--- src/rtl/ram_march_pkg.sv ---
// Shared types for the RAM march self-test driver.
// Contents: FSM state encoding and per-cycle RAM operation codes.
package ram_march_pkg;

   typedef enum logic [2:0] {
      IDLE,
      W0,
      R0W1,
      R1,
      DRAIN,
      DONE
   } state_t;

   typedef enum logic [1:0] {
      OP_NOP,
      OP_WR,
      OP_RD
   } op_t;

endpackage

--- src/rtl/ram_march_driver_if.sv ---
// Single-port RAM bus between the march driver and one RAM instance.
// Ports: we, addr, data_in (driver to RAM); data_out (RAM to driver).
interface ram_march_driver_if #(
   parameter int DATA_WIDTH = 8,
   parameter int ADDR_WIDTH = 8
);

   logic                  we;
   logic [ADDR_WIDTH-1:0] addr;
   logic [DATA_WIDTH-1:0] data_in;
   logic [DATA_WIDTH-1:0] data_out;

   modport master (
      output we,
      output addr,
      output data_in,
      input  data_out
   );

   modport slave (
      input  we,
      input  addr,
      input  data_in,
      output data_out
   );

endinterface

--- src/rtl/ram_march_checker.sv ---
// Read-data checker: delays expected word/address by the RAM read latency,
// compares, latches the first failing address, counts misses (saturating).
// Ports: clk, rst, clr, rd_vld/rd_exp/rd_addr (issued read), rdata,
// fail_addr, fail_count.
module ram_march_checker #(
   parameter int DATA_WIDTH   = 8,
   parameter int ADDR_WIDTH   = 8,
   parameter int READ_LATENCY = 1,
   parameter int CNT_WIDTH    = 16
) (
   input  logic                  clk,
   input  logic                  rst,
   input  logic                  clr,
   input  logic                  rd_vld,
   input  logic [DATA_WIDTH-1:0] rd_exp,
   input  logic [ADDR_WIDTH-1:0] rd_addr,
   input  logic [DATA_WIDTH-1:0] rdata,
   output logic [ADDR_WIDTH-1:0] fail_addr,
   output logic [CNT_WIDTH-1:0]  fail_count
);

   localparam int L = READ_LATENCY;
   localparam logic [CNT_WIDTH-1:0] C_MAX = {CNT_WIDTH{1'b1}};

   logic                  vld_q [L];
   logic [DATA_WIDTH-1:0] exp_q [L];
   logic [ADDR_WIDTH-1:0] adr_q [L];
   logic                  miss;

   always_ff @(posedge clk) begin
      if (rst || clr) begin
         for (int i = 0; i < L; i++) vld_q[i] <= 1'b0;
      end else begin
         vld_q[0] <= rd_vld;
         for (int i = 1; i < L; i++) vld_q[i] <= vld_q[i-1];
      end
   end

   always_ff @(posedge clk) begin
      exp_q[0] <= rd_exp;
      adr_q[0] <= rd_addr;
      for (int i = 1; i < L; i++) begin
         exp_q[i] <= exp_q[i-1];
         adr_q[i] <= adr_q[i-1];
      end
   end

   assign miss = vld_q[L-1] && (rdata != exp_q[L-1]);

   // A zero count means no miss seen yet this run; saturation never
   // returns the count to zero, so it doubles as the first-miss flag.
   always_ff @(posedge clk) begin
      if (rst || clr) begin
         fail_addr  <= '0;
         fail_count <= '0;
      end else if (miss) begin
         if (fail_count == '0) fail_addr <= adr_q[L-1];
         if (fail_count != C_MAX) begin
            fail_count <= fail_count + CNT_WIDTH'(1);
         end
      end
   end

endmodule

--- src/rtl/ram_march_driver.sv ---
// March self-test initiator: W0(P) up, R0(P)/W1(~P) up, R1(~P) down.
// Ports: clk, rst, start, pattern, busy, done, pass, fail_addr,
// fail_count, ram (RAM bus master).
module ram_march_driver
   import ram_march_pkg::*;
#(
   parameter int DATA_WIDTH   = 8,
   parameter int ADDR_WIDTH   = 8,
   parameter int READ_LATENCY = 1,
   parameter int CNT_WIDTH    = 16
) (
   input  logic                  clk,
   input  logic                  rst,
   input  logic                  start,
   input  logic [DATA_WIDTH-1:0] pattern,
   output logic                  busy,
   output logic                  done,
   output logic                  pass,
   output logic [ADDR_WIDTH-1:0] fail_addr,
   output logic [CNT_WIDTH-1:0]  fail_count,
   ram_march_driver_if.master    ram
);

   localparam logic [ADDR_WIDTH-1:0] A_LAST = {ADDR_WIDTH{1'b1}};
   localparam logic [1:0] D_LAST = 2'(READ_LATENCY - 1);

   state_t                state_q, state_d;
   logic [ADDR_WIDTH-1:0] addr_q, addr_d;
   logic                  sub_q, sub_d;
   logic [1:0]            dcnt_q, dcnt_d;
   logic [DATA_WIDTH-1:0] pat_q, pat_d;
   logic [DATA_WIDTH-1:0] din_q, din_d;
   logic                  pvld_q, pvld_d;
   op_t                   op;
   logic [DATA_WIDTH-1:0] rd_exp;
   logic                  clr;

   always_ff @(posedge clk) begin
      if (rst) begin
         state_q <= IDLE;
         addr_q  <= '0;
         sub_q   <= 1'b0;
         dcnt_q  <= '0;
         pat_q   <= '0;
         din_q   <= '0;
         pvld_q  <= 1'b0;
      end else begin
         state_q <= state_d;
         addr_q  <= addr_d;
         sub_q   <= sub_d;
         dcnt_q  <= dcnt_d;
         pat_q   <= pat_d;
         din_q   <= din_d;
         pvld_q  <= pvld_d;
      end
   end

   // sub_q selects the R0W1 half-cycle: 0 = read, 1 = write back ~P.
   always_comb begin
      state_d = state_q;
      addr_d  = addr_q;
      sub_d   = sub_q;
      dcnt_d  = dcnt_q;
      pat_d   = pat_q;
      din_d   = din_q;
      pvld_d  = pvld_q;
      op      = OP_NOP;
      rd_exp  = pat_q;
      clr     = 1'b0;
      unique case (state_q)
         IDLE: begin
            if (start) begin
               state_d = W0;
               addr_d  = '0;
               sub_d   = 1'b0;
               pat_d   = pattern;
               din_d   = pattern;
               pvld_d  = 1'b0;
               clr     = 1'b1;
            end
         end
         W0: begin
            op = OP_WR;
            if (addr_q == A_LAST) begin
               state_d = R0W1;
               addr_d  = '0;
               sub_d   = 1'b0;
               din_d   = ~pat_q;
            end else begin
               addr_d = addr_q + 1'b1;
            end
         end
         R0W1: begin
            if (!sub_q) begin
               op    = OP_RD;
               sub_d = 1'b1;
            end else begin
               op    = OP_WR;
               sub_d = 1'b0;
               if (addr_q == A_LAST) state_d = R1;
               else addr_d = addr_q + 1'b1;
            end
         end
         R1: begin
            op     = OP_RD;
            rd_exp = ~pat_q;
            if (addr_q == '0) begin
               state_d = DRAIN;
               dcnt_d  = '0;
            end else begin
               addr_d = addr_q - 1'b1;
            end
         end
         DRAIN: begin
            if (dcnt_q == D_LAST) state_d = DONE;
            else dcnt_d = dcnt_q + 2'd1;
         end
         DONE: begin
            pvld_d  = 1'b1;
            state_d = IDLE;
         end
         default: state_d = IDLE;
      endcase
   end

   assign busy        = (state_q != IDLE);
   assign done        = (state_q == DONE);
   assign pass        = (done || pvld_q) && (fail_count == '0);
   assign ram.we      = (op == OP_WR);
   assign ram.addr    = addr_q;
   assign ram.data_in = din_q;

   ram_march_checker #(
      .DATA_WIDTH   (DATA_WIDTH),
      .ADDR_WIDTH   (ADDR_WIDTH),
      .READ_LATENCY (READ_LATENCY),
      .CNT_WIDTH    (CNT_WIDTH)
   ) u_chk (
      .clk        (clk),
      .rst        (rst),
      .clr        (clr),
      .rd_vld     (op == OP_RD),
      .rd_exp     (rd_exp),
      .rd_addr    (addr_q),
      .rdata      (ram.data_out),
      .fail_addr  (fail_addr),
      .fail_count (fail_count)
   );

endmodule

--- src/flat_wrapper.sv ---
// flat-port wrapper written by rule: the top's interface ports become plain ports
module ram_march_driver_flat import ram_march_pkg::*;
#(
   parameter int DATA_WIDTH   = 8,
   parameter int ADDR_WIDTH   = 8,
   parameter int READ_LATENCY = 1,
   parameter int CNT_WIDTH    = 16
)
  (clk, rst, start, pattern, busy, done, pass, fail_addr, fail_count, ram_we, ram_addr, ram_data_in, ram_data_out);
  ram_march_driver_if #(.DATA_WIDTH(DATA_WIDTH), .ADDR_WIDTH(ADDR_WIDTH)) ram_i ();
  input  logic clk;
  input  logic rst;
  input  logic start;
  input  logic [DATA_WIDTH-1:0] pattern;
  output logic busy;
  output logic done;
  output logic pass;
  output logic [ADDR_WIDTH-1:0] fail_addr;
  output logic [CNT_WIDTH-1:0] fail_count;
  output wire logic [$bits(ram_i.we)-1:0] ram_we;
  output wire logic [$bits(ram_i.addr)-1:0] ram_addr;
  output wire logic [$bits(ram_i.data_in)-1:0] ram_data_in;
  input wire logic [$bits(ram_i.data_out)-1:0] ram_data_out;
  assign ram_we = ram_i.we;
  assign ram_addr = ram_i.addr;
  assign ram_data_in = ram_i.data_in;
  assign ram_i.data_out = ram_data_out;
  ram_march_driver #(.DATA_WIDTH(DATA_WIDTH), .ADDR_WIDTH(ADDR_WIDTH), .READ_LATENCY(READ_LATENCY), .CNT_WIDTH(CNT_WIDTH)) u_core (.clk(clk), .rst(rst), .start(start), .pattern(pattern), .busy(busy), .done(done), .pass(pass), .fail_addr(fail_addr), .fail_count(fail_count), .ram(ram_i));
endmodule
--- config.mk ---
export PLATFORM = ihp-sg13g2
export DESIGN_NAME = ram_march_driver_flat
export DESIGN_NICKNAME = d
export VERILOG_FILES = /design/src/rtl/ram_march_pkg.sv /design/src/rtl/ram_march_driver_if.sv /design/src/rtl/ram_march_checker.sv /design/src/rtl/ram_march_driver.sv /design/src/flat_wrapper.sv
export SDC_FILE = /design/constraint.sdc
export NUM_CORES = 1
export LEC_CHECK = 0
export BUFFER_PORTS_ARGS = -buffer_cell sg13g2_buf_2
export CORE_ASPECT_RATIO = 2
export CORE_MARGIN = 30
export CORE_UTILIZATION = 40
export DETAILED_ROUTE_END_ITERATION = 10
export GPL_ROUTABILITY_DRIVEN = 0
export PLACE_DENSITY = 0.68
export SETUP_SLACK_MARGIN = 0.1
export SLEW_MARGIN = 30
export SYNTH_ARGS = -nofsm -noshare
export SYNTH_HDL_FRONTEND = slang
export SYNTH_SLANG_ARGS = --single-unit
--- constraint.sdc ---
create_clock -name clk -period 1.6 [get_ports clk]
set_clock_uncertainty 0.15 [all_clocks]
set_input_delay 0.16 -clock clk [delete_from_list [all_inputs] [get_ports clk]]
set_output_delay 0.16 -clock clk [all_outputs]
set_load 0.05 [all_outputs]
After elaboration in Yosys (flattened, before gate mapping) --
Memories as Yosys holds them, arrays and structs flattened. A register that Yosys moved wholly into a read port is not among the register bits. Cells that the tools add are included.
Operators by class: bitwise operators 1, $add $sub $neg 4, multiplexer cells 34, reduce and logical (&&, ||, !) cells 24, equality and inequality tests 19
Operator list (count):
- two-way mux 8 bit | 8
- case mux 8 bit (4 select lines) | 1
- two-way mux 3 bit | 6
- adder 16 x 1 -> 16 bit, second input constant | 1
- zero test 16 bit | 1
- != test 16 bit, second input constant | 1
- case mux 8 bit (2 select lines) | 1
- case mux 3 bit (5 select lines) | 1
- two-way mux 1 bit | 10
- != test 2 x 1 -> 1 bit, second input constant | 5
- AND reduction 3 bit | 3
- adder 8 x 1 -> 8 bit, second input constant | 1
- equality test 8 bit, second input constant | 1
- zero test 8 bit | 1
- != test 2 bit, second input constant | 4
- != test 8 bit | 1
- inverter 8 bit | 1
- AND reduction 2 bit | 4
- subtractor 8 x 1 -> 8 bit, second input constant | 1
- equality test 3 x 2 -> 1 bit, second input constant | 2
- equality test 3 bit, second input constant | 2
- two-way mux 2 bit | 3
- case mux 2 bit (3 select lines) | 1
- AND reduction 6 bit | 1
- 16 further kinds | 21
Word-level totals: flip-flop bits (word level) 47, memories kept 3, memory bits (writable) 17, word-level logic and storage cells 93, bits of input ports 19
Memory list:
- u_core.u_chk.adr_q | words 1, width 8, read ports 1, clocked after Yosys merged registers in 1, write ports 1, RTL line ram_march_checker.sv:27 | logic [ADDR_WIDTH-1:0] adr_q [L];
- u_core.u_chk.exp_q | words 1, width 8, read ports 1, clocked after Yosys merged registers in 0, write ports 1, RTL line ram_march_checker.sv:26 | logic [DATA_WIDTH-1:0] exp_q [L];
- u_core.u_chk.vld_q | words 1, width 1, read ports 1, clocked after Yosys merged registers in 0, write ports 1, RTL line ram_march_checker.sv:25 | logic vld_q [L];

Depth between registers and ports, before layout --
Gate-level depths: netlist (run 1).
word-level depth 6, gate-level depth with buffers 8

Hierarchy --
A second synthesis (run 1) with hierarchy kept.
Unflattened totals: cells, all modules 443, area total of the unflattened synthesis 7306.6 µm²
By module, submodules not included:
- ram_march_driver | cells an instance 264, instances 1, area an instance 3826.6 µm²
- ram_march_checker | cells an instance 179, instances 1, area an instance 3480.0 µm²

Worst setup path before layout (run 1) --
Ideal clock, no wire load.
kind reg2out, start point register u_core.state_q[0], end point output pass, cell stages (with the launch flop) 7, path buffers 2, data required time 1290 ps, arrival 1342 ps, slack -52 ps, path through dfrbpq_1 -> buf_4 -> nand2b_1 -> buf_1 -> nor2_1 -> nor2_1 -> nor2_1
On the way: longest elaborated chain between the ends 3
Ends and longest elaborated chain:
- start: declaration | RTL line ram_march_driver.sv:27 | state_t state_q, state_d;
- start signal: assignment | RTL line ram_march_driver.sv:48 | state_q <= state_d;
- equality test 3 bit | RTL line ram_march_driver.sv:127 | assign done = (state_q == DONE);
- via done | RTL line flat_wrapper.sv:16 | output logic done;
- logical OR 1 bit | RTL line ram_march_driver.sv:128 | assign pass = (done || pvld_q) && (fail_count == '0);
- logical AND 1 bit | RTL line ram_march_driver.sv:128
- end: declaration | RTL line flat_wrapper.sv:17 | output logic pass;
The timed path passes the listed nets, and every way through them passes these cells.

Final worst setup path (run 1) --
start point register u_core.addr_q[2] (netlist: u_core.ram.addr[2]), end point register u_core.addr_q[5] (netlist: u_core.ram.addr[5])
On the way: longest elaborated chain between the ends 4
Ends and longest elaborated chain:
- start: declaration | RTL line ram_march_driver.sv:28 | logic [ADDR_WIDTH-1:0] addr_q, addr_d;
- start signal: assignment | RTL line ram_march_driver.sv:49 | addr_q <= addr_d;
- adder 8 x 1 -> 8 bit | RTL line ram_march_driver.sv:90, ram_march_driver.sv:101
- two-way mux 8 bit | RTL line ram_march_driver.sv:100 | if (addr_q == A_LAST) state_d = R1;
- two-way mux 8 bit | RTL line ram_march_driver.sv:94 | if (!sub_q) begin
- case mux 8 bit (4 select lines) | RTL line ram_march_driver.sv:70 | unique case (state_q)
Several ways; a longest one is shown, not always the timed one. The select of a mux whose other input is x is not followed. A chain may end at the register's enable or synchronous reset.

==> summary.txt, run 1 <==
Outcome
  • Run status: finished with violations
  • Failing checks: max-fanout violations

Floorplanning
  • Site Rows: 50
  • Initial core utilization: between 40% and 50%
  • Die area: about 0.04 sq mm
  • Core Region: ~0.018 sq mm
  • Tap cells: 0
  • I/O pins: between 60 and 70
  • Die Width: about 160 um
  • Die H: roughly 250 um

STA
  • Max-fanout violation count: 1
  • Final Cycle Share: around 90%
  • RSZ-0062 raised after global routing: yes
  • Slew headroom: ~91%
  • Fin crit period: approximately 1.4 ns
  • Final setup viols: 0
  • Fin. Hold Viols: 0
  • Slew of the pin with the lowest slew margin: around 0.23 ns
  • Achievable Freq: 696.9 MHz
  • Max-slew violation count: 0
  • Setup TNS: 0 ns

Detailed routing
  • DRT iter0 DRCs: 298
  • Drt pass-1 iters: 4
  • Via Count: ~3.6k
  • Antenna Nets Post-Route: 0
  • Post-Route WL: about 15000 um
  • Routed len/inst: between 20 and 25 um
  • Residual DRC: 0
  • Vias per cell: 5.637

Global routing
  • Largest net degree at the start of global routing: 17
  • Initial antenna violation count: 0
  • Tot GR Track Use: 5.277%
  • GR Layer Usage Metal4: 0.03372%
  • Metal2 usage: 14.20%
  • GRT Residual Overflow: 0
  • Global route hottest layer: Metal2
  • Vias in the first global route: approximately 3.4k
  • First-pass GRT wire length: 23190 um
  • Metal3 GRT Util: 7.529%

Synth
  • Warnings from Yosys: 1
  • Post-synth top flop: dfrbpq_1
  • Netlist Area Pre-Place: 0.007406 sq mm
  • Flops & latches, synth: between 70 and 80
  • Average size of a mapped cell: 16.83 sq um
  • Cells after synthesis: between 400 and 500
  • Register area share after synthesis: 47.62%
  • Distinct cells, synth: 38

Clocking
  • H-tree levels: 4
  • CTS tree: built
  • Clk sinks: between 70 and 80
  • Clock transition at path regs: 0.03 ns
  • CTS root buffer: buf_8
  • Max clock buf depth: 2
  • Clock latency at the later pin of the worst-skew pair: roughly 0.29 ns
  • Cts bufs inserted: 17

Finish
  • Most common cell after layout, fill and taps aside: tiehi
  • P&R area growth vs syn: 28.81%
  • Most frequent cells in the layout: tiehi (72), buf_2 (69), dfrbpq_1 (61)
  • Ant. Diodes: 0
  • Layout cell share with drive strength beyond 1: between 10% and 20%
  • Fin nets: 640
  • Fillers: ~1.0k
  • Non-Filler Instances: 634

Worst setup path
  • Critical path required time: 1.60 ns
  • Max Fanout on Critical Path: 8
  • Reg2reg path depth: 5
  • CP Cell Sequence: or4_1 -> nor4_2 -> a21o_2 -> a21oi_1 -> a221oi_1
  • Crit path max-delay family: simple AND/OR/NAND/NOR gates
  • CP peak stage delay: ~0.32 ns
  • Crit path DAT: 1.43 ns
  • Buf/Inv on CP: 0
  • Setup crit end kind: register
  • Slowest stage cell, crit path: or4_1
  • Critical path startpoint category: register
  • Critical Path Stages: 5
  • Critical path class: reg -> reg

Hold path
  • Hold Path Depth: 6
  • Min-delay worst type: in -> reg

Flow run
  • Max Cap Violations: 0

Placed design
  • # placed instances: 579
  • Hpwl dp: ~12000 um
  • # port buffers: between 60 and 70

Power and ir drop
  • Leak pwr: a little under 600 nW
  • Worst VDD drop: ~0.0083 V
  • Pwr dens: around 530 mW/mm^2
state kept, by name (all words and copies together) (netlist names):
signal,count
u_core.ram.data_in,8
u_core.u_chk.fail_count,16
u_core.u_chk.adr_q,8
u_core.pat_q,8
u_core.u_chk.fail_addr,8
u_core.sub_q,1
u_core.dcnt_q,2
u_core.ram.addr,8
u_core.state_q,3
u_core.u_chk.vld_q,1
u_core.pvld_q,1
u_core.u_chk.exp_q,8
Yosys cell counts (3+ instances only):
cell type | number | area (sq um)
xor2_1 | 9 | 130.6
a21o_1 | 13 | 165.1
mux2_1 | 15 | 272.2
o21ai_1 | 33 | 299.4
buf_1 | 9 | 65.32
nand2_1 | 35 | 254.0
a221oi_1 | 8 | 116.1
a21oi_1 | 39 | 353.8
a22oi_1 | 5 | 54.24
xnor2_1 | 10 | 145.2
buf_2 | 10 | 90.72
a21oi_2 | 6 | 87.09
buf_8 | 8 | 188.7
or4_1 | 3 | 43.55
inv_1 | 18 | 97.98
nor4_1 | 6 | 65.32
nor2b_1 | 6 | 54.43
dfrbpq_1 | 72 | 3527
and4_1 | 6 | 87.09
and2_1 | 30 | 272.2
nand4_1 | 9 | 97.98
nand3b_1 | 5 | 63.50
nor3_1 | 10 | 90.72
nand3_1 | 18 | 163.3
nor2_1 | 20 | 145.2
nor4_2 | 3 | 65.32
nand2b_1 | 15 | 136.1
buf_4 | 7 | 101.6
power by group:
part	total [mW]	switching (mW)	internal, mW
Sequential	2.54	0.0278	2.51
Combinational	0.329	0.207	0.122
Clock	2.19	0.630	1.56
Total	5.06	0.865	4.19
stage by stage:
| step | power, mW | worst slack [ns] | area [sq um] | util, % | hold slack (ns) |
|---|---|---|---|---|---|
| 6_report | 5.058 | 0.1651 | 9540 | 52.84 | 0.1211 |
| 5_1_grt | 5.221 | 0.08881 | 9540 | 52.84 | 0.1281 |
| 4_1_cts | 5.094 | 0.1027 | 9353 | 51.81 | 0.1051 |
| 3_5_place_dp | 2.871 | 0.1048 | 8326 | 46.12 | 0.1375 |
| 3_3_place_gp | 2.865 | 0.1424 | 8326 | 46.12 | 0.1349 |
| 2_1_floorplan | 2.803 | 0.1042 | 7933 | - | 0.1158 |
worst reg2reg max path: cells and delay by family, from the launching register on:
| family | cells | stage delay (ns) |
|---|---|---|
| DFF | 1 | 0.24 |
| and+or+nand+nor | 2 | 0.54 |
| AOI/OAI and AO/OA | 3 | 0.36 |
per-layer routing:
| metal | share of wire, % | wire [um] | up-vias |
|---|---|---|---|
| Metal3 | 40 | 6072 | 120 |
| Metal4 | 4.1 | 614 | 2 |
| Metal1 | - | - | 1894 |
| Metal5 | 0.027 | 4 | - |
| Metal2 | 56 | 8355 | 1558 |
logic make-up (layout without fill, tap and decap cells):
logic type             after synthesis  count (layout)  synth area share, %
AND/OR/NAND/NOR                    175             175                22.20
AO/OA/AOI/OAI                      105             105                14.72
flip-flops                          72              72                47.62
buffers and inverters               53             176                7.962
XOR/XNOR                            19              19                3.724
multiplexers                        15              15                3.675
other                                1              72              0.09799
cell type report:
class | instances | area [sq um] | area share (%)
sequential | 72 | 3547 | 37.18
multi-input combinational | 314 | 3348 | 35.09
timing repair buffer | 126 | 1176 | 12.32
clock buffer | 24 | 800.2 | 8.387
tie | 72 | 522.5 | 5.477
inverter | 18 | 103.4 | 1.084
clock inverter | 8 | 43.55 | 0.4564
what timing repair did:
item	CTS	global route
endpoints found under the hold margin	16	0
setup endpoints to repair	1	31
pin swaps	1	10
gates resized for setup	2	25
setup buffers	2	12
hold buffers	9	0
final timing paths:
check                      from                        to  slack (ns)
max          u_core.ram.addr[2]        u_core.ram.addr[5]        0.17
min                       start              u_core.sub_q        0.12
max reg2reg  u_core.ram.addr[2]        u_core.ram.addr[5]        0.17
min reg2reg     u_core.pat_q[3]  u_core.u_chk.exp_q[0][3]        0.14
Note: power is estimated with default switching activity, not from simulation.
==> inputs of run 2 (changes only) <==
--- a/config.mk
+++ b/config.mk
@@ -11,6 +11,7 @@
 export CORE_UTILIZATION = 40
 export DETAILED_ROUTE_END_ITERATION = 10
 export GPL_ROUTABILITY_DRIVEN = 0
+export GPL_TIMING_DRIVEN = 0
 export PLACE_DENSITY = 0.68
 export SETUP_SLACK_MARGIN = 0.1
 export SLEW_MARGIN = 30
==> summary.txt, run 2 (synthesis gave the netlist of run 1 again) <==
Floorplanning
  • Site Rows: 50
  • I/O pins: between 60 and 70
  • Core Region: about 0.018 sq mm
  • Die H: 252.4 um
  • Tap cells: 0
  • Die area: a little under 0.04 sq mm
  • Initial core utilization: between 40% and 50%
  • Die Width: around 160 um

Finish
  • Top reg by flops: u_core.u_chk.fail_count
  • Layout cell share with drive strength beyond 1: 25.53%
  • Ant. Diodes: 0
  • Most common cell after layout, fill and taps aside: buf_2
  • Fin nets: ~700
  • Max reg flops: 16
  • Most frequent cells in the layout: buf_2 (76), buf_1 (75), tiehi (72)
  • P&R area growth vs syn: 43.65%

Power and ir drop
  • Seq pwr share: about half
  • Switch share: 17.44%
  • Clk pwr share: 42.3%
  • Worst VDD drop: between 0.003 and 0.004 V
  • Combinational power share: 8.7%
  • Psw: 0.9040 mW
  • Pwr dens: around 490 mW/mm^2
  • Int Power: about 4.3 mW
  • Leak pwr: between 500 and 600 nW

Clocking
  • Clock transition at path regs: approximately 0.03 ns
  • H-tree levels: 4
  • Max clock buf depth: 2
  • Clk sinks: 72
  • Clock latency at the later pin of the worst-skew pair: 0.29 ns
  • CTS tree: built
  • Cts bufs inserted: 17
  • CTS root buffer: buf_8

Detailed routing
  • Post-Route WL: roughly 17000 um
  • Metal2 wire length: approximately 9500 um
  • Antenna Nets Post-Route: 0
  • DRT iter0 DRCs: 289
  • Metal4 wire length: between 1000 and 1500 um
  • Vias per cell: roughly 5.8
  • Via Count: between 4k and 5k
  • Drt pass-1 iters: 4
  • Metal3 routed WL: approximately 6700 um
  • Residual DRC: 0
  • Routed len/inst: roughly 25 um

STA
  • Max-slew violation count: 0
  • Final setup viols: 1
  • Final Hold Slack: about 0.063 ns
  • Setup TNS: -0.004202 ns
  • Fin. Hold Viols: 0
  • Slew headroom: 89.65%
  • Fin crit period: 1.604 ns
  • Min setup slack post-route: -0.004202 ns
  • Final Cycle Share: 100.3%
  • RSZ-0062 raised after global routing: yes
  • Achievable Freq: slightly above 600 MHz
  • Max-fanout violation count: 1
  • Slew of the pin with the lowest slew margin: ~0.26 ns

Worst setup path
  • CP Cell Sequence: buf_8 -> buf_16 -> nand2b_1 -> buf_2 -> buf_1 -> buf_1 -> buf_1 -> buf_1 -> buf_1 -> buf_1 -> buf_2 -> o21ai_1 -> o21ai_1 -> nand2_1 -> a21oi_2
  • CP most frequent cell: buf_1
  • Critical path required time: roughly 1.6 ns
  • Crit path DAT: 1.61 ns
  • Max Fanout on Critical Path: 7
  • Setup crit end kind: register
  • Slowest stage cell, crit path: dfrbpq_2
  • Critical path startpoint category: register
  • CP peak stage delay: 0.20 ns
  • Critical path class: reg -> reg

Flow run
  • Max Cap Violations: 0

Placed design
  • # port buffers: 62
  • Hpwl dp: approximately 13000 um
  • Placement Setup Slack: -0.2890 ns

Global routing
  • Tot GR Track Use: under 10%
  • Initial antenna violation count: 0
  • First-pass GRT wire length: 25550 um
  • Largest net degree at the start of global routing: 17
  • Vias in the first global route: 3627
  • GRT Residual Overflow: 0

Outcome
  • Run status: finished with violations
  • Failing checks: max-fanout violations, negative setup slack

Hold path
  • Min-delay worst type: reg -> reg
==> run 2: path summary, 6_finish.rpt <==
kind	from	endpoint	slack [ns]	cells after the start
hold reg to reg	u_core.ram.addr[4]	u_core.u_chk.adr_q[0][4]	0.06	0
hold / removal	u_core.ram.addr[4]	u_core.u_chk.adr_q[0][4]	0.06	0
setup / recovery	u_core.state_q[1]	u_core.ram.data_in[0]	-0.004	15
setup reg to reg	u_core.state_q[1]	u_core.ram.data_in[0]	-0.004	15
==> run 2: repair_timing <==
| item | CTS | global route |
|---|---|---|
| resized for setup | 51 | 42 |
| endpoints found under the hold margin | 16 | 0 |
| hold buffers | 9 | 0 |
| setup buffers | 25 | 39 |
| setup endpoints to repair | 45 | 45 |
| cloned | 0 | 0 |
| pin swaps | 8 | 34 |
==> run 2: layout make-up <==
cell class	count	area, sq um
inverter	18	97.98
multi-input combinational	314	3357
buffer	35	547.9
sequential	72	3558
timing repair buffer	158	1713
clock inverter	8	43.55
tie	72	522.5
clock buffer	24	800.2
fill	935	7414
==> run 2: per-layer routing <==
metal,vias up,part of all wire (%),track usage [%]
Metal5,-,0,0
Metal4,0,7.1,0
Metal3,198,38,7.772
Metal2,1814,55,16.29
Metal1,2035,-,-
==> run 2: power groups by stage <==
stage               clock, mW  sequential (mW)  combinational, mW
finish                   2.19             2.54              0.452
global route             2.30             2.54              0.491
CTS                      2.23             2.54              0.398
detailed placement          0             2.56              0.355
global placement            0             2.56              0.336
floorplan                   0             2.59              0.213
==> run 2: per-stage QoR <==
| stage | instances | instance area [sq um] | util (%) | power, mW |
|---|---|---|---|---|
| 3_5_place_dp | 596 | 8662 | 47.98 | 2.914 |
| 2_1_floorplan | 511 | 7933 | - | 2.803 |
| 5_1_grt | 701 | 10640 | 58.93 | 5.337 |
| 4_1_cts | 662 | 10050 | 55.65 | 5.167 |
| 3_3_place_gp | 573 | 8495 | 47.06 | 2.895 |
| 6_report | 701 | 10640 | 58.93 | 5.183 |
==> run 2: critical path, delay by kind of cell (launching register included) <==
family | cells | cell delay (ns)
buffers and inverters | 10 | 0.79
AO/OA/AOI/OAI | 3 | 0.18
flip-flops | 1 | 0.20
AND/OR/NAND/NOR | 2 | 0.16
==> inputs of run 3 (changes only) <==
==> constraint.sdc (replaced) <==
create_clock -name clk -period 1.8 [get_ports clk]
set_clock_uncertainty 0.15 [all_clocks]
set_input_delay 0.18 -clock clk [delete_from_list [all_inputs] [get_ports clk]]
set_output_delay 0.18 -clock clk [all_outputs]
set_load 0.05 [all_outputs]
==> summary.txt, run 3 (synthesis gave the netlist of run 1 again) <==
Outcome
  • Run status: finished with violations
  • Failing checks: max-fanout violations

STA
  • Setup TNS: 0 ns
  • Slew of the pin with the lowest slew margin: about 0.24 ns
  • Slew headroom: around 90%
  • Final Cycle Share: between 90% and 100%
  • RSZ-0062 raised after global routing: no
  • Fin. Hold Viols: 0
  • Achievable Freq: between 600 and 700 MHz
  • Max-fanout violation count: 1
  • Max-slew violation count: 0
  • Final setup viols: 0
  • Fin crit period: roughly 1.6 ns

Finish
  • Layout cell share with drive strength beyond 1: between 20% and 30%
  • Fillers: ~1k
  • P&R area growth vs syn: 31.38%
  • Non-Filler Instances: ~630
  • Most common cell after layout, fill and taps aside: buf_2
  • Max reg flops: 16
  • Fin nets: approximately 650
  • Top reg by flops: u_core.u_chk.fail_count
  • Most frequent cells in the layout: buf_2 (82), tiehi (72), dfrbpq_1 (67)
  • Final Instance Area: 0.009731 sq mm
  • Ant. Diodes: 0

Worst setup path
  • Crit path DAT: between 1 and 1.5 ns
  • Setup crit end kind: primary output
  • Critical path class: reg -> out
  • Max Fanout on Critical Path: 8
  • Worst R2R Start: u_core.u_chk.fail_count[0]
  • Reg2reg path depth: 9
  • R2R Setup Slk: 0.18 ns
  • Reg2reg end: u_core.u_chk.fail_count[8]
  • CP Cell Sequence: buf_4 -> buf_4 -> nand2b_1 -> buf_2 -> buf_8 -> nor2_2 -> nor2_2 -> nor2_2 -> buf_8
  • Buf/Inv on CP: 5
  • Slowest stage cell, crit path: dfrbpq_2
  • Critical path required time: approximately 1.5 ns
  • Crit path max-delay family: buffers and inverters
  • CP peak stage delay: 0.19 ns
  • CP most frequent cell: nor2_2
  • Critical path startpoint category: register

Power and ir drop
  • Seq pwr share: around half
  • Clk pwr share: around 42%
  • Worst VDD drop: between 0.003 and 0.004 V
  • Switch share: 17.21%
  • Pwr dens: 461.6 mW/mm^2
  • Psw: 0.7732 mW
  • Int Power: roughly 3.7 mW
  • Leak pwr: slightly below 600 nW
  • Combinational power share: approximately 7.6%

Placed design
  • Hpwl dp: between 10000 and 15000 um
  • # port buffers: 62
  • # placed instances: about 600
  • Cell Area, Placed: a little under 0.009 sq mm

Global routing
  • First-pass GRT wire length: about 25000 um
  • GRT Residual Overflow: 0
  • Tot GR Track Use: 5.676%
  • Largest net degree at the start of global routing: 17
  • Vias in the first global route: 3631
  • Initial antenna violation count: 0

Floorplanning
  • Site Rows: 50
  • Initial core utilization: around 40%
  • Tap cells: 0
  • Die H: approximately 250 um
  • Die area: between 0.03 and 0.04 sq mm
  • Core Region: ~0.018 sq mm
  • I/O pins: 63
  • Die Width: between 150 and 200 um

Hold path
  • Hold Path End: u_core.u_chk.adr_q[0][4]
  • Min-delay worst type: reg -> reg
  • Hold Path Depth: 0
  • Hold_sp: u_core.ram.addr[4]

Clocking
  • Clock latency at the later pin of the worst-skew pair: slightly below 0.3 ns
  • Clock transition at path regs: roughly 0.030 ns
  • CTS root buffer: buf_8
  • H-tree levels: 4
  • Max clock buf depth: 2
  • Clk sinks: 72
  • Cts bufs inserted: 17
  • CTS tree: built

Detailed routing
  • Metal2 wire length: approximately 9000 um
  • Via Count: about 3.6k
  • Residual DRC: 0
  • DRT iter0 DRCs: ~220
  • Metal4 wire length: 648 um
  • Drt pass-1 iters: 4
  • Vias per cell: approximately 5.7
  • Post-Route WL: 16000 um
  • Metal3 routed WL: 6327 um
  • Antenna Nets Post-Route: 0
  • Routed len/inst: about 25 um

Flow run
  • Max Cap Violations: 0
-- run 3: per-stage QoR --
stage | utilization, % | worst slack (ns) | total power, mW | hold WS, ns
final | 53.90 | 0.1708 | 4.492 | 0.06138
after global routing | 53.90 | 0.07336 | 4.626 | 0.07148
after CTS | 53.57 | 0.09207 | 4.523 | 0.06290
after detailed placement | 47.92 | -0.08592 | 2.591 | 0.05842
after global placement | 47.00 | 0.2814 | 2.573 | 0.05748
after floorplan | - | 0.1276 | 2.491 | 0.1221
-- run 3: what timing repair did --
item | CTS | global route
setup buffers | 3 | 1
hold buffers | 9 | 0
endpoints found under the hold margin | 14 | 0
pin swaps | 2 | 2
resized for setup | 15 | 19
setup endpoints to repair | 15 | 35
cloned | 0 | 0
-- run 3: layout make-up --
cell class                      instances  area (sq um)  share of cell area [%]
Tie cell                               72         522.5                   5.370
Timing Repair Buffer                   98         981.6                   10.09
Clock inverter                          8         43.55                  0.4475
Multi-Input combinational cell        314          3304                   33.95
Clock buffer                           17         749.3                   7.701
Buffer                                 35         495.3                   5.090
Inverter                               18         97.98                   1.007
Sequential cell                        72          3536                   36.34
-- run 3: how the worst max path moves through the flow --
stage                             startpoint                    end  slack (ns)  depth (start not counted)
after floorplan            u_core.state_q[0]                   pass        0.13                          6
after global placement    u_core.ram.addr[2]  u_core.ram.data_in[7]        0.28                          8
after detailed placement  u_core.ram.addr[2]  u_core.ram.data_in[7]       -0.09                         10
after CTS                  u_core.state_q[1]                   pass        0.09                          9
after global routing       u_core.state_q[0]                   pass        0.07                          9
final                      u_core.state_q[0]                   pass        0.17                          9
-- run 3: power by group through the flow --
| stage | Sequential, mW | Combinational (mW) | Clock, mW |
|---|---|---|---|
| 6_report | 2.26 | 0.341 | 1.89 |
| 5_1_grt | 2.26 | 0.374 | 1.99 |
| 4_1_cts | 2.26 | 0.336 | 1.93 |
| 3_5_place_dp | 2.27 | 0.316 | 0 |
| 3_3_place_gp | 2.27 | 0.299 | 0 |
| 2_1_floorplan | 2.30 | 0.190 | 0 |
-- run 3: routing by layer --
metal | vias to the layer above | GRT usage, % | part of all wire (%)
Metal1 | 1904 | - | -
Metal2 | 1611 | 15.43 | 56
Metal3 | 121 | 7.853 | 40
Metal4 | 0 | 0.1798 | 4.1
Metal5 | - | 0 | 0
-- run 3: worst reg2reg max path: stages (launching register included) --
cell and delay (ns):
dfrbpq_1 0.26, and4_2 0.23, and4_1 0.19, buf_8 0.09
a221oi_1 0.07, buf_4 0.13, buf_16 0.08, buf_2 0.11
a21o_1 0.14, a21oi_2 0.05
